### config.mk
export PLATFORM = asap7
export DESIGN_NAME = nes_joypad_ctrl
export DESIGN_NICKNAME = d
export VERILOG_FILES = /design/src/rtl/nes_joypad_ctrl.sv
export SDC_FILE = /design/constraint.sdc
export NUM_CORES = 1
export LEC_CHECK = 0
export ABC_AREA = 1
export ABC_CLOCK_PERIOD_IN_PS = 1450
export BUFFER_PORTS_ARGS = -buffer_cell BUFx2_ASAP7_75t_R
export CAP_MARGIN = 20
export CORE_UTILIZATION = 35
export CORNER = WC
export CTS_CLUSTER_SIZE = 40
export DETAILED_ROUTE_END_ITERATION = 10
export PLACE_DENSITY = 0.61
export SLEW_MARGIN = 40
export SYNTH_ARGS = -nofsm -noshare
export SYNTH_HDL_FRONTEND = slang
export SYNTH_SLANG_ARGS = --single-unit
### constraint.sdc
# times in ps, capacitances in fF
create_clock -name Clk -period 1450 [get_ports Clk]
set_input_delay 145 -clock Clk [delete_from_list [all_inputs] [get_ports Clk]]
set_output_delay 145 -clock Clk [all_outputs]
set_load 1 [all_outputs]
### src/rtl/nes_joypad_ctrl.sv
// NES standard-controller pair at $4016/$4017: USB keycodes are synchronized, decoded to
// button bits, then serialized through the strobe/shift protocol onto the CPU data bus.
module nes_joypad_ctrl #(
  parameter logic [63:0] P1_KEYMAP      = 64'h1A_16_04_07_28_2B_0E_0D,
  parameter logic [63:0] P2_KEYMAP      = 64'h52_51_50_4F_5C_5B_5A_59,
  parameter bit          BLOCK_OPPOSING = 1'b1,
  parameter logic [7:0]  OPEN_BUS       = 8'h40
) (
  input  logic        Clk,
  input  logic        Reset,
  input  logic        cs_n,
  input  logic        addr,
  input  logic        rw,
  input  logic        rdy,
  input  logic [7:0]  wr_data,
  input  logic [31:0] keycode0,
  input  logic [31:0] keycode1,
  output logic [7:0]  rd_data,
  output logic [7:0]  buttons_p1,
  output logic [7:0]  buttons_p2,
  output logic        strobe
);

  logic [63:0] key_meta;
  logic [63:0] key_sync;
  logic [7:0]  shift_p1;
  logic [7:0]  shift_p2;
  logic        acc;
  logic        rd;
  logic        wr;
  logic        unused_wr;

  assign acc       = ~cs_n & rdy;
  assign rd        = acc & rw;
  assign wr        = acc & ~rw;
  assign unused_wr = ^wr_data[7:1];

  // Bit i is set when any held key matches keymap byte i; a zero keymap byte never matches.
  function automatic logic [7:0] decode_keys(input logic [63:0] keys, input logic [63:0] map);
    logic [7:0] hit;
    hit = '0;
    for (int i = 0; i < 8; i++) begin
      for (int j = 0; j < 8; j++) begin
        if (map[i*8 +: 8] != 8'h00 && keys[j*8 +: 8] == map[i*8 +: 8]) begin
          hit[i] = 1'b1;
        end
      end
    end
    return hit;
  endfunction

  function automatic logic [7:0] filter_opposing(input logic [7:0] raw);
    logic [7:0] b;
    b = raw;
    if (BLOCK_OPPOSING) begin
      if (b[4] && b[5]) b[5:4] = 2'b00;
      if (b[6] && b[7]) b[7:6] = 2'b00;
    end
    return b;
  endfunction

  always_ff @(posedge Clk or posedge Reset) begin
    if (Reset) begin
      key_meta   <= '0;
      key_sync   <= '0;
      buttons_p1 <= '0;
      buttons_p2 <= '0;
    end else begin
      key_meta   <= {keycode1, keycode0};
      key_sync   <= key_meta;
      buttons_p1 <= filter_opposing(decode_keys(key_sync, P1_KEYMAP));
      buttons_p2 <= filter_opposing(decode_keys(key_sync, P2_KEYMAP));
    end
  end

  always_ff @(posedge Clk or posedge Reset) begin
    if (Reset) begin
      strobe <= 1'b0;
    end else if (wr && !addr) begin
      strobe <= wr_data[0];
    end
  end

  // While strobe is high the registers track the buttons; reads only shift once it drops.
  always_ff @(posedge Clk or posedge Reset) begin
    if (Reset) begin
      shift_p1 <= '0;
      shift_p2 <= '0;
    end else if (strobe) begin
      shift_p1 <= buttons_p1;
      shift_p2 <= buttons_p2;
    end else begin
      if (rd && !addr) shift_p1 <= {1'b1, shift_p1[7:1]};
      if (rd && addr)  shift_p2 <= {1'b1, shift_p2[7:1]};
    end
  end

  // Driven whenever selected for read, even while stalled, so a re-read sees the same bit.
  always_comb begin
    rd_data = 8'h00;
    if (!Reset && !cs_n && rw) begin
      rd_data = {OPEN_BUS[7:1], addr ? shift_p2[0] : shift_p1[0]};
    end
  end

endmodule

==> results of run 1 <==
## sequential cells by signal (all words and copies together) (netlist names)
register and flops:
strobe 1, buttons_p2 8, buttons_p1 8, key_meta 64, shift_p2 8, shift_p1 8, key_sync 64
## placed cells by master, fill, tap and decap left out
cell type | Yosys | layout
BUFx2 | 8 | 90
INVx2 | 28 | 27
NAND3x1 | 1 | 1
INVx1 | 151 | 150
BUFx5 | 0 | 2
AND3x1 | 6 | 6
INVx3 | 1 | 5
DFFASRHQNx1 | 161 | 161
NOR2x1 | 271 | 271
AND2x2 | 9 | 9
TIELOx1 | 1 | 6
OAI21x1 | 6 | 6
AND3x2 | 1 | 1
OAI22x1 | 15 | 15
BUFx3 | 1 | 3
AND4x1 | 2 | 2
AO21x2 | 0 | 1
BUFx4 | 0 | 1
NAND2x2 | 32 | 32
AOI21x1 | 1 | 1
AO21x1 | 25 | 24
OR3x1 | 9 | 9
BUFx10 | 0 | 19
TIEHIx1 | 1 | 161
NOR2x2 | 19 | 19
NAND2x1 | 249 | 249
AOI22x1 | 10 | 10
INVx5 | 1 | 5
BUFx8 | 0 | 1
OA21x2 | 8 | 8
BUFx16f | 0 | 2
AO22x1 | 14 | 14
INVx4 | 1 | 5
## routing by layer
metal  global-route usage [%]  vias up  routed length [um]
M1                          -     3428                   -
M2                      15.96     4637                1081
M3                      14.10      344                1312
M4                      2.224       70                 171
M5                      2.226        0                  83
M6                          0        0                   0
M7                          0        -                   0
## how the worst max path moves through the flow
stage / from / to / slack (ps)
global placement: Reset / rd_data[0] / 969
detailed placement: Reset / rd_data[0] / 966
floorplan: Reset / rd_data[0] / 161
CTS: strobe / strobe / 927
finish: strobe / strobe / 931
global route: strobe / strobe / 913
## kinds of logic after synthesis
logic type / after synthesis
compound gates: 79
buf+inv: 198
simple gates: 599
flops: 161
other cells: 2
## power by group
part           leakage (nW)  internal [mW]  switching (mW)
registers               389         0.0924         0.00885
logic                   908         0.0176          0.0244
clock network           101         0.0499          0.0390
## worst register-to-register path, stage by stage (launching register included)
cell	delay [ps]
DFFASRHQNx1	146
NAND2x1	66
NOR2x1	39
NAND2x1	29
NAND2x1	22
NOR2x1	28
NAND2x1	24
NOR2x2	18
## layout make-up
cell class / count / area, um2 / area share, %
multi-input combinational: 678 / 64.81 / 40.85
sequential: 161 / 61.03 / 38.47
tap: 144 / 4.199 / 2.647
inverter: 182 / 8.558 / 5.395
clock buffer: 22 / 4.228 / 2.665
timing repair buffer: 96 / 7.625 / 4.807
tie: 167 / 7.305 / 4.604
clock inverter: 10 / 0.8894 / 0.5606
## stage by stage
| step | total power [mW] | hold slack [ps] | std cells |
|---|---|---|---|
| finish | 0.2336 | 14.89 | 1460 |
| global route | 0.2429 | 1.915 | 1460 |
| CTS | 0.2358 | 6.839 | 1458 |
| detailed placement | 0.1458 | 67.64 | 1426 |
| global placement | 0.1450 | 67.99 | 1424 |
| floorplan | 0.1402 | 67.23 | 1204 |
==> summary.md, run 1 <==
| Metric | Value |
|---|---|
| Status | `complete, no violations` |
| Hold depth | `1` |
| Post-route cell area | `around 160 um2` |
| Period utilization | `35.79%` |
| Hold Path End | `key_meta[27]` |
| Core area | `roughly 380 um2` |
| Chip Width | `21.72 um` |
| Layout cell share with drive strength beyond 1 | `17.48%` |
| Area Growth Syn to Fin | `16.56%` |
| Endpoint kind of the worst setup timing path | `output port` |
| DR WL/cell | `1.814 um` |
| Mapped Cells | `approximately 1000` |
| IO Count | `103` |
| Cells along the critical path | `INVx3 -> BUFx2` |
| Crit path max fanout | `35` |
| Core Util, Final | `41.52%` |
| Rows | `just over 70` |
| Seq cells post-synth | `approximately 160` |
| Adder-Cell Fraction of Synth Area | `0%` |
| Largest net degree at the start of global routing | `64` |
| Root Buffer | `BUFx4` |
| Post-synthesis compound-gate area fraction | `6.834%` |
| Area share of the largest cell type after synthesis | `between 40 and 50%` |
| Routability cong. | `0.6169` |
| Via Count | `around 8500` |
| Post-Route WL | `about 2.6 mm` |
| P per Cell Area | `roughly 1500 nW/um2` |
| Worst relative slew slack | `47.76%` |
| Dpl cell area | `around 150 um2` |
| Htree depth | `4` |
| Cts hold-fix bufs | `0` |
| Die area | `471.7 um2` |
| Main combinational cell family by area after synthesis | `simple AND/OR/NAND/NOR gates` |
| Final Setup Violations | `0` |
| DRT iter0 DRCs | `182` |
| Pre-CTS setup slack | `between 900 and 1000 ps` |
| Cell variety after synth | `28` |
| WS Path Type | `flop to output port` |
| Post CTS Setup Buffer Count | `0` |
| Antenna cells | `0` |
| Critical Path Stages | `2` |
| Post-CTS Resized | `0` |
| Port Buf Inserts | `89` |
| Post-synthesis sequential area ratio | `between 40 and 50%` |
| RR Endpoint | `buttons_p1[4]` |
| WP data required | `about 1300 ps` |
| List of most frequent post-synthesis cells | `271 x NOR2x1, 249 x NAND2x1, 161 x DFFASRHQNx1` |
| Reg2reg path depth | `7` |
| Syn avg cell area | `roughly 0.13 um2` |
| Worst stage delay on the critical path | `about 99 ps` |
| DRT Pass-1 Iters | `4` |
| Measured slew at the worst slew-check pin | `167.2 ps` |
| Slowest-stage cell, CP | `DFFASRHQNx1` |
| Vias in the first global route | `about 8000` |
| FFs w/ async S/R, synth | `100.0%` |
| Num Clock Sinks | `approximately 160` |
| Top delay family on crit path | `buffers and inverters` |
| Global route overflow | `0` |
| Buf+Inv Stages, Crit Path | `2` |
| Minimum clock period | `~520 ps` |
| Achievable frequency | `just under 2 GHz` |
| Clock insertion delay at the later pin of the skew report | `between 100 and 150 ps` |
| Final ANT Viol Nets | `0` |
| Vias per inst | `approximately 5.8` |
| Die height | `21.72 um` |
| TritonCTS Buffers | `17` |
| Most frequent cell after synthesis | `NOR2x1` |
| Worst r2r src | `key_sync[56]` |
| Xor/xnor share of the synthesized area | `0%` |
| Layout Nets | `roughly 1400` |
| Ys flop type | `DFFASRHQNx1` |
| RSZ-0062 raised after global routing | `no` |
| R2R Setup Slk | `about 1000 ps` |
| Pins Over Slew Limit | `0` |
| Cell taking the most area after synthesis | `DFFASRHQNx1` |
| Initial core utilization | `between 30% and 40%` |
| CP arrival | `374 ps` |
| Peak VDD IR | `roughly 660 uV` |
| Final setup TNS | `0 ps` |
| Hold Crit Start | `keycode0[27]` |
| Fillcell total | `just over 2000` |
| GRT Total Usage | `under 10%` |
| Final Hold Viols | `0` |
| Yosys warnings | `1` |
| Longest Clk Path Bufs | `2` |
| Synth top area cells | `DFFASRHQNx1 45%, NOR2x1 17%, NAND2x1 16%` |
| Leakage Power | `1398 nW` |
| TritonCTS clock tree | `done` |
| Max Cap Viol | `0` |
| Final Skew | `8.134 ps` |
| HP Class | `input port to flop` |
| Residual DRC count | `0` |
| Setup ws final | `between 900 and 1000 ps` |
| Dpl hpwl | `2.242 mm` |
| Area of the mapped netlist | `roughly 140 um2` |
| Register clock-pin slew on the reported worst setup and hold paths | `around 26 ps` |
| Critical Path Start Type | `flop` |
| Global-route wire length before repair | `approximately 4.1 mm` |
| Simple-gate share of the synthesized area | `about two fifths` |
Power figures use the tool's default switching activity.
==> run 2, diff against run 1 <==
Settings changed: ABC_CLOCK_PERIOD_IN_PS 1450 to 540.
Clock period 1450 ps to 540 ps, I/O delays scaled along.
==> summary.md, run 2 (synthesized netlist as in run 1, its figures left out) <==
| Metric | Value |
|---|---|
| Status | `complete, no violations (unchanged)` |
| Root Buffer | `BUFx4 (unchanged)` |
| GRT Total Usage | `7.576% (was 7.048%)` |
| Global-route wire length before repair | `4.481 mm (was 4.131 mm)` |
| Final setup TNS | `0 ps (unchanged)` |
| Max Cap Viol | `0 (unchanged)` |
| CP Capture Point | `strobe (unchanged)` |
| Global route overflow | `0 (unchanged)` |
| Worst r2r src | `key_sync[56] (unchanged)` |
| Residual DRC count | `0 (unchanged)` |
| Achievable frequency | `around 2.0 GHz` |
| Area Growth Syn to Fin | `30.81% (was 16.56%)` |
| Final Skew | `16.23 ps (was 8.134 ps)` |
| Pins Over Slew Limit | `0 (unchanged)` |
| Layout cell share with drive strength beyond 1 | `31.35% (was 17.48%)` |
| IO Count | `103 (unchanged)` |
| Reg2reg path depth | `7 (unchanged)` |
| Register clock-pin slew on the reported worst setup and hold paths | `25 ps (was 26 ps)` |
| Pre-CTS setup slack | `143.8 ps (was 966.5 ps)` |
| Dpl hpwl | `2.216 mm (was 2.242 mm)` |
| RR Endpoint | `buttons_p1[4] (unchanged)` |
| Core area | `382.1 um2 (unchanged)` |
| WS Path Type | `flop to output port (unchanged)` |
| Final Hold Viols | `0 (unchanged)` |
| Minimum clock period | `just under 500 ps` |
| Post CTS Setup Buffer Count | `0 (unchanged)` |
| Design Power | `0.6464 mW (was 0.2336 mW)` |
| Rows | `72 (unchanged)` |
| DRT Pass-1 Iters | `3 (was 4)` |
| P per Cell Area | `3631 nW/um2 (was 1473 nW/um2)` |
| Biggest regs | `key_meta: 64 flops, key_sync: 64 flops (unchanged)` |
| TritonCTS Buffers | `17 (unchanged)` |
| Longest Clk Path Bufs | `2 (unchanged)` |
| R2R Setup Slk | `130 ps (was 1048 ps)` |
| Slowest-stage cell, CP | `DFFASRHQNx1 (unchanged)` |
| Leakage Power | `1646 nW (was 1398 nW)` |
| Layout Nets | `1647 (was 1381)` |
| Clock insertion delay at the later pin of the skew report | `137 ps (was 129 ps)` |
| RSZ-0062 raised after global routing | `no (unchanged)` |
| Chip Width | `21.72 um (unchanged)` |
| DR WL/cell | `1.637 um (was 1.814 um)` |
| Dpl cell area | `152.9 um2 (about the same)` |
| HP Class | `input port to flop (unchanged)` |
| Vias in the first global route | `9204 (was 7985)` |
| Htree depth | `4 (unchanged)` |
| Largest net degree at the start of global routing | `56 (was 64)` |
| TritonCTS clock tree | `done (unchanged)` |
| Final Setup Violations | `0 (unchanged)` |
| Setup ws final | `46.08 ps (was 931.1 ps)` |
| Initial core utilization | `35.62% (unchanged)` |
| Via Count | `9564 (was 8479)` |
| Most frequent cells in the layout | `355 x BUFx2, 271 x NOR2x1, 249 x NAND2x1 (was 271 x NOR2x1, 249 x NAND2x1, 161 x DFFASRHQNx1, 161 x TIEHIx1, 150 x INVx1)` |
| Cells along the critical path | `INVx2 -> BUFx2 -> BUFx2 (was INVx3 -> BUFx2)` |
| Commonest non-fill, non-tap cell in the layout | `BUFx2 (was NOR2x1)` |
| Worst setup path startpoint | `strobe (unchanged)` |
| Crit path max fanout | `21 (was 35)` |
| Critical Path Start Type | `flop (unchanged)` |
| Antenna cells | `0 (unchanged)` |
| Final ANT Viol Nets | `0 (unchanged)` |
| Routability cong. | `0.6353 (was 0.6169)` |
| Peak VDD IR | `1609 uV (was 664.5 uV)` |
| Die area | `471.7 um2 (unchanged)` |
| Post-CTS Resized | `0 (unchanged)` |
| DRT iter0 DRCs | `124 (was 182)` |
| Crit path top cell by count | `BUFx2` |
| CP arrival | `440 ps (was 374 ps)` |
| Post-route cell area | `178.0 um2 (was 158.6 um2)` |
| Fillcell total | `2050 (unchanged)` |
| WP data required | `486 ps (was 1305 ps)` |
| Core Util, Final | `46.59% (was 41.52%)` |
| Endpoint kind of the worst setup timing path | `output port (unchanged)` |
| Num Clock Sinks | `161 (unchanged)` |
| Vias per inst | `5.541 (was 5.808)` |
| Cts hold-fix bufs | `264 (was 0)` |
| Port Buf Inserts | `89 (unchanged)` |
| Die height | `21.72 um (unchanged)` |
| Post-Route WL | `2.826 mm (was 2.649 mm)` |
| Measured slew at the worst slew-check pin | `159.1 ps (was 167.2 ps)` |
| Worst stage delay on the critical path | `94 ps (was 99 ps)` |
| Period utilization | `between 90% and 100%` |
| Worst relative slew slack | `50.29% (was 47.76%)` |
-- run 2: metrics by stage --
step                      hold slack (ps)  instances
after floorplan                     35.14       1204
after global placement              60.81       1425
after detailed placement            60.89       1427
after CTS                           7.965       1723
after global routing                4.244       1726
final                               14.56       1726
-- run 2: final cells by class --
type / instances / area, um2 / share of cell area [%]
clock buffers: 19 / 3.776 / 2.121
clock inverters: 13 / 1.443 / 0.8107
inverters: 182 / 8.573 / 4.815
multi-input cells: 678 / 64.81 / 36.40
flip-flops and latches: 161 / 61.03 / 34.28
well taps: 144 / 4.199 / 2.359
tie cells: 167 / 7.305 / 4.103
repair buffers: 362 / 26.90 / 15.11
-- run 2: where the power goes --
part           total, mW  internal [mW]  switching (mW)
registers          0.272          0.248          0.0233
clock network      0.235          0.126           0.109
logic              0.140         0.0662          0.0722
-- run 2: metal layers --
layer / vias to the layer above / GRT usage (%) / routed length [um]
M7: - / 0 / 0
M6: 2 / 0 / 0
M5: 2 / 2.522 / 95
M4: 74 / 1.996 / 159
M3: 333 / 15.84 / 1428
M2: 5193 / 16.57 / 1142
M1: 3960 / - / -
-- run 2: worst max-delay path, delay by kind of cell (launching register included) --
family                 cells  cell delay, ps
buffers and inverters      3             214
flip-flops                 1              94
-- run 2: worst min path at each step --
stage | to | cells after the start | from
after floorplan | key_meta[0] | 0 | keycode0[0]
after global placement | key_meta[53] | 1 | keycode1[21]
after detailed placement | key_meta[7] | 1 | keycode0[7]
after CTS | shift_p1[3] | 4 | rw
after global routing | shift_p1[3] | 4 | rw
final | shift_p1[3] | 4 | rw
==> run 3, diff against run 2 <==
Settings changed: PLACE_DENSITY 0.61 to default, PLACE_DENSITY_LB_ADDON from default to 0.2.
==> summary.md, run 3 (synthesized netlist as in run 1, its figures left out) <==
| Metric | Value |
|---|---|
| Placed cells | `1429 (was 1427)` |
| GRT Total Usage | `7.746% (was 7.576%)` |
| Htree depth | `4 (unchanged)` |
| Pre-CTS setup slack | `143.8 ps (about the same)` |
| Pins Over Slew Limit | `0 (unchanged)` |
| Longest Clk Path Bufs | `2 (unchanged)` |
| Setup ws final | `44.39 ps (was 46.08 ps)` |
| Design Power | `0.6498 mW (was 0.6464 mW)` |
| Max Cap Viol | `0 (unchanged)` |
| WS Path Type | `flop to output port (unchanged)` |
| Vias per inst | `5.448 (was 5.541)` |
| Final Hold Viols | `0 (unchanged)` |
| Measured slew at the worst slew-check pin | `167.0 ps (was 159.1 ps)` |
| TritonCTS Buffers | `17 (unchanged)` |
| DR WL/cell | `1.654 um (was 1.637 um)` |
| Die height | `21.72 um (unchanged)` |
| TritonCTS clock tree | `done (unchanged)` |
| Final ANT Viol Nets | `0 (unchanged)` |
| Via Count | `9408 (was 9564)` |
| Die area | `471.7 um2 (unchanged)` |
| Dpl hpwl | `2.279 mm (was 2.216 mm)` |
| Num Clock Sinks | `161 (unchanged)` |
| Initial core utilization | `35.62% (unchanged)` |
| Core Util, Final | `46.62% (was 46.59%)` |
| Rows | `72 (unchanged)` |
| Final Skew | `8.157 ps (was 16.23 ps)` |
| RSZ-0062 raised after global routing | `no (unchanged)` |
| Largest net degree at the start of global routing | `59 (was 56)` |
| Period utilization | `91.78% (was 91.47%)` |
| Layout cell share with drive strength beyond 1 | `31.33% (was 31.35%)` |
| Worst relative slew slack | `47.82% (was 50.29%)` |
| Final Setup Violations | `0 (unchanged)` |
| Status | `complete, no violations (unchanged)` |
| Routability cong. | `0.6068 (was 0.6353)` |
| Post-Route WL | `2.856 mm (was 2.826 mm)` |
| Biggest regs | `key_meta: 64 flops, key_sync: 64 flops (unchanged)` |
| Post-CTS Resized | `0 (unchanged)` |
| Global route overflow | `0 (unchanged)` |
| Core area | `382.1 um2 (unchanged)` |
| Layout Nets | `1648 (was 1647)` |
| DRT Pass-1 Iters | `3 (unchanged)` |
| Critical Path Start Type | `flop (unchanged)` |
| Register clock-pin slew on the reported worst setup and hold paths | `24 ps (was 25 ps)` |
| Dpl cell area | `153.1 um2 (was 152.9 um2)` |
| Endpoint kind of the worst setup timing path | `output port (unchanged)` |
| WP data required | `486 ps (about the same)` |
| P per Cell Area | `3648 nW/um2 (was 3631 nW/um2)` |
| Final setup TNS | `0 ps (unchanged)` |
| CP arrival | `442 ps (was 440 ps)` |
| Root Buffer | `BUFx4 (unchanged)` |
| Achievable frequency | `2.018 GHz (was 2.025 GHz)` |
| Most frequent cells in the layout | `356 x BUFx2, 271 x NOR2x1, 249 x NAND2x1 (was 355 x BUFx2, 271 x NOR2x1, 249 x NAND2x1)` |
| HP Class | `input port to flop (unchanged)` |
| Fin cells | `1727 (was 1726)` |
| Global-route wire length before repair | `4.585 mm (was 4.481 mm)` |
| Post-route cell area | `178.1 um2 (was 178.0 um2)` |
| Commonest non-fill, non-tap cell in the layout | `BUFx2 (unchanged)` |
| Area Growth Syn to Fin | `30.87% (was 30.81%)` |
| Port Buf Inserts | `89 (unchanged)` |
| Minimum clock period | `495.6 ps (was 493.9 ps)` |
| Crit path max fanout | `18 (was 21)` |
| DRT iter0 DRCs | `135 (was 124)` |
| Chip Width | `21.72 um (unchanged)` |
| Vias in the first global route | `9223 (was 9204)` |
| Peak VDD IR | `1703 uV (was 1609 uV)` |
| Residual DRC count | `0 (unchanged)` |
| IO Count | `103 (unchanged)` |
| Leakage Power | `1653 nW (was 1646 nW)` |
| Clock insertion delay at the later pin of the skew report | `129 ps (was 137 ps)` |
| Hold slack | `12.75 ps (was 14.56 ps)` |
| Antenna cells | `0 (unchanged)` |
## run 3: critical path: stages (launching register included)
cell and delay (ps):
DFFASRHQNx1 93, INVx2 66, BUFx2 97, BUFx2 52
## run 3: worst paths after layout
check	slack [ps]	depth (start not counted)	startpoint	end
max in group asynchronous	390	7	Reset	key_sync[23]
worst min register to register	61	1	key_meta[31]	key_sync[31]
worst max register to register	143	7	key_sync[56]	buttons_p1[4]
worst max-delay path	44	3	strobe	strobe
worst min-delay path	13	4	rw	shift_p1[3]
min in group asynchronous	24	5	Reset	key_meta[52]
## run 3: cell type report
type	count	area (um2)
multi-input combinational	678	64.79
fill	2050	204.0
sequential	161	61.03
clock buffer	22	4.228
tie	167	7.305
tap	144	4.199
timing repair buffer	363	27.10
clock inverter	10	0.8894
inverter	182	8.573
## run 3: timing repair
item                      in CTS  in global routing
hold endpoints to repair      92                  0
hold buffers                 264                  0
setup buffers                  0                  0
## run 3: layer usage
layer	up-vias	part of all wire, %	global-route usage (%)	routed length [um]
M7	-	0	0	0
M2	5098	41	17.32	1179
M3	285	51	16.05	1446
M6	0	0	0	0
M1	3962	-	-	-
M5	0	2.8	2.285	80
M4	63	5.2	2.118	149
## run 3: report_power, final
part	internal, mW	switching (mW)
registers	0.248	0.0232
logic	0.0670	0.0724
clock network	0.134	0.103
total	0.449	0.199
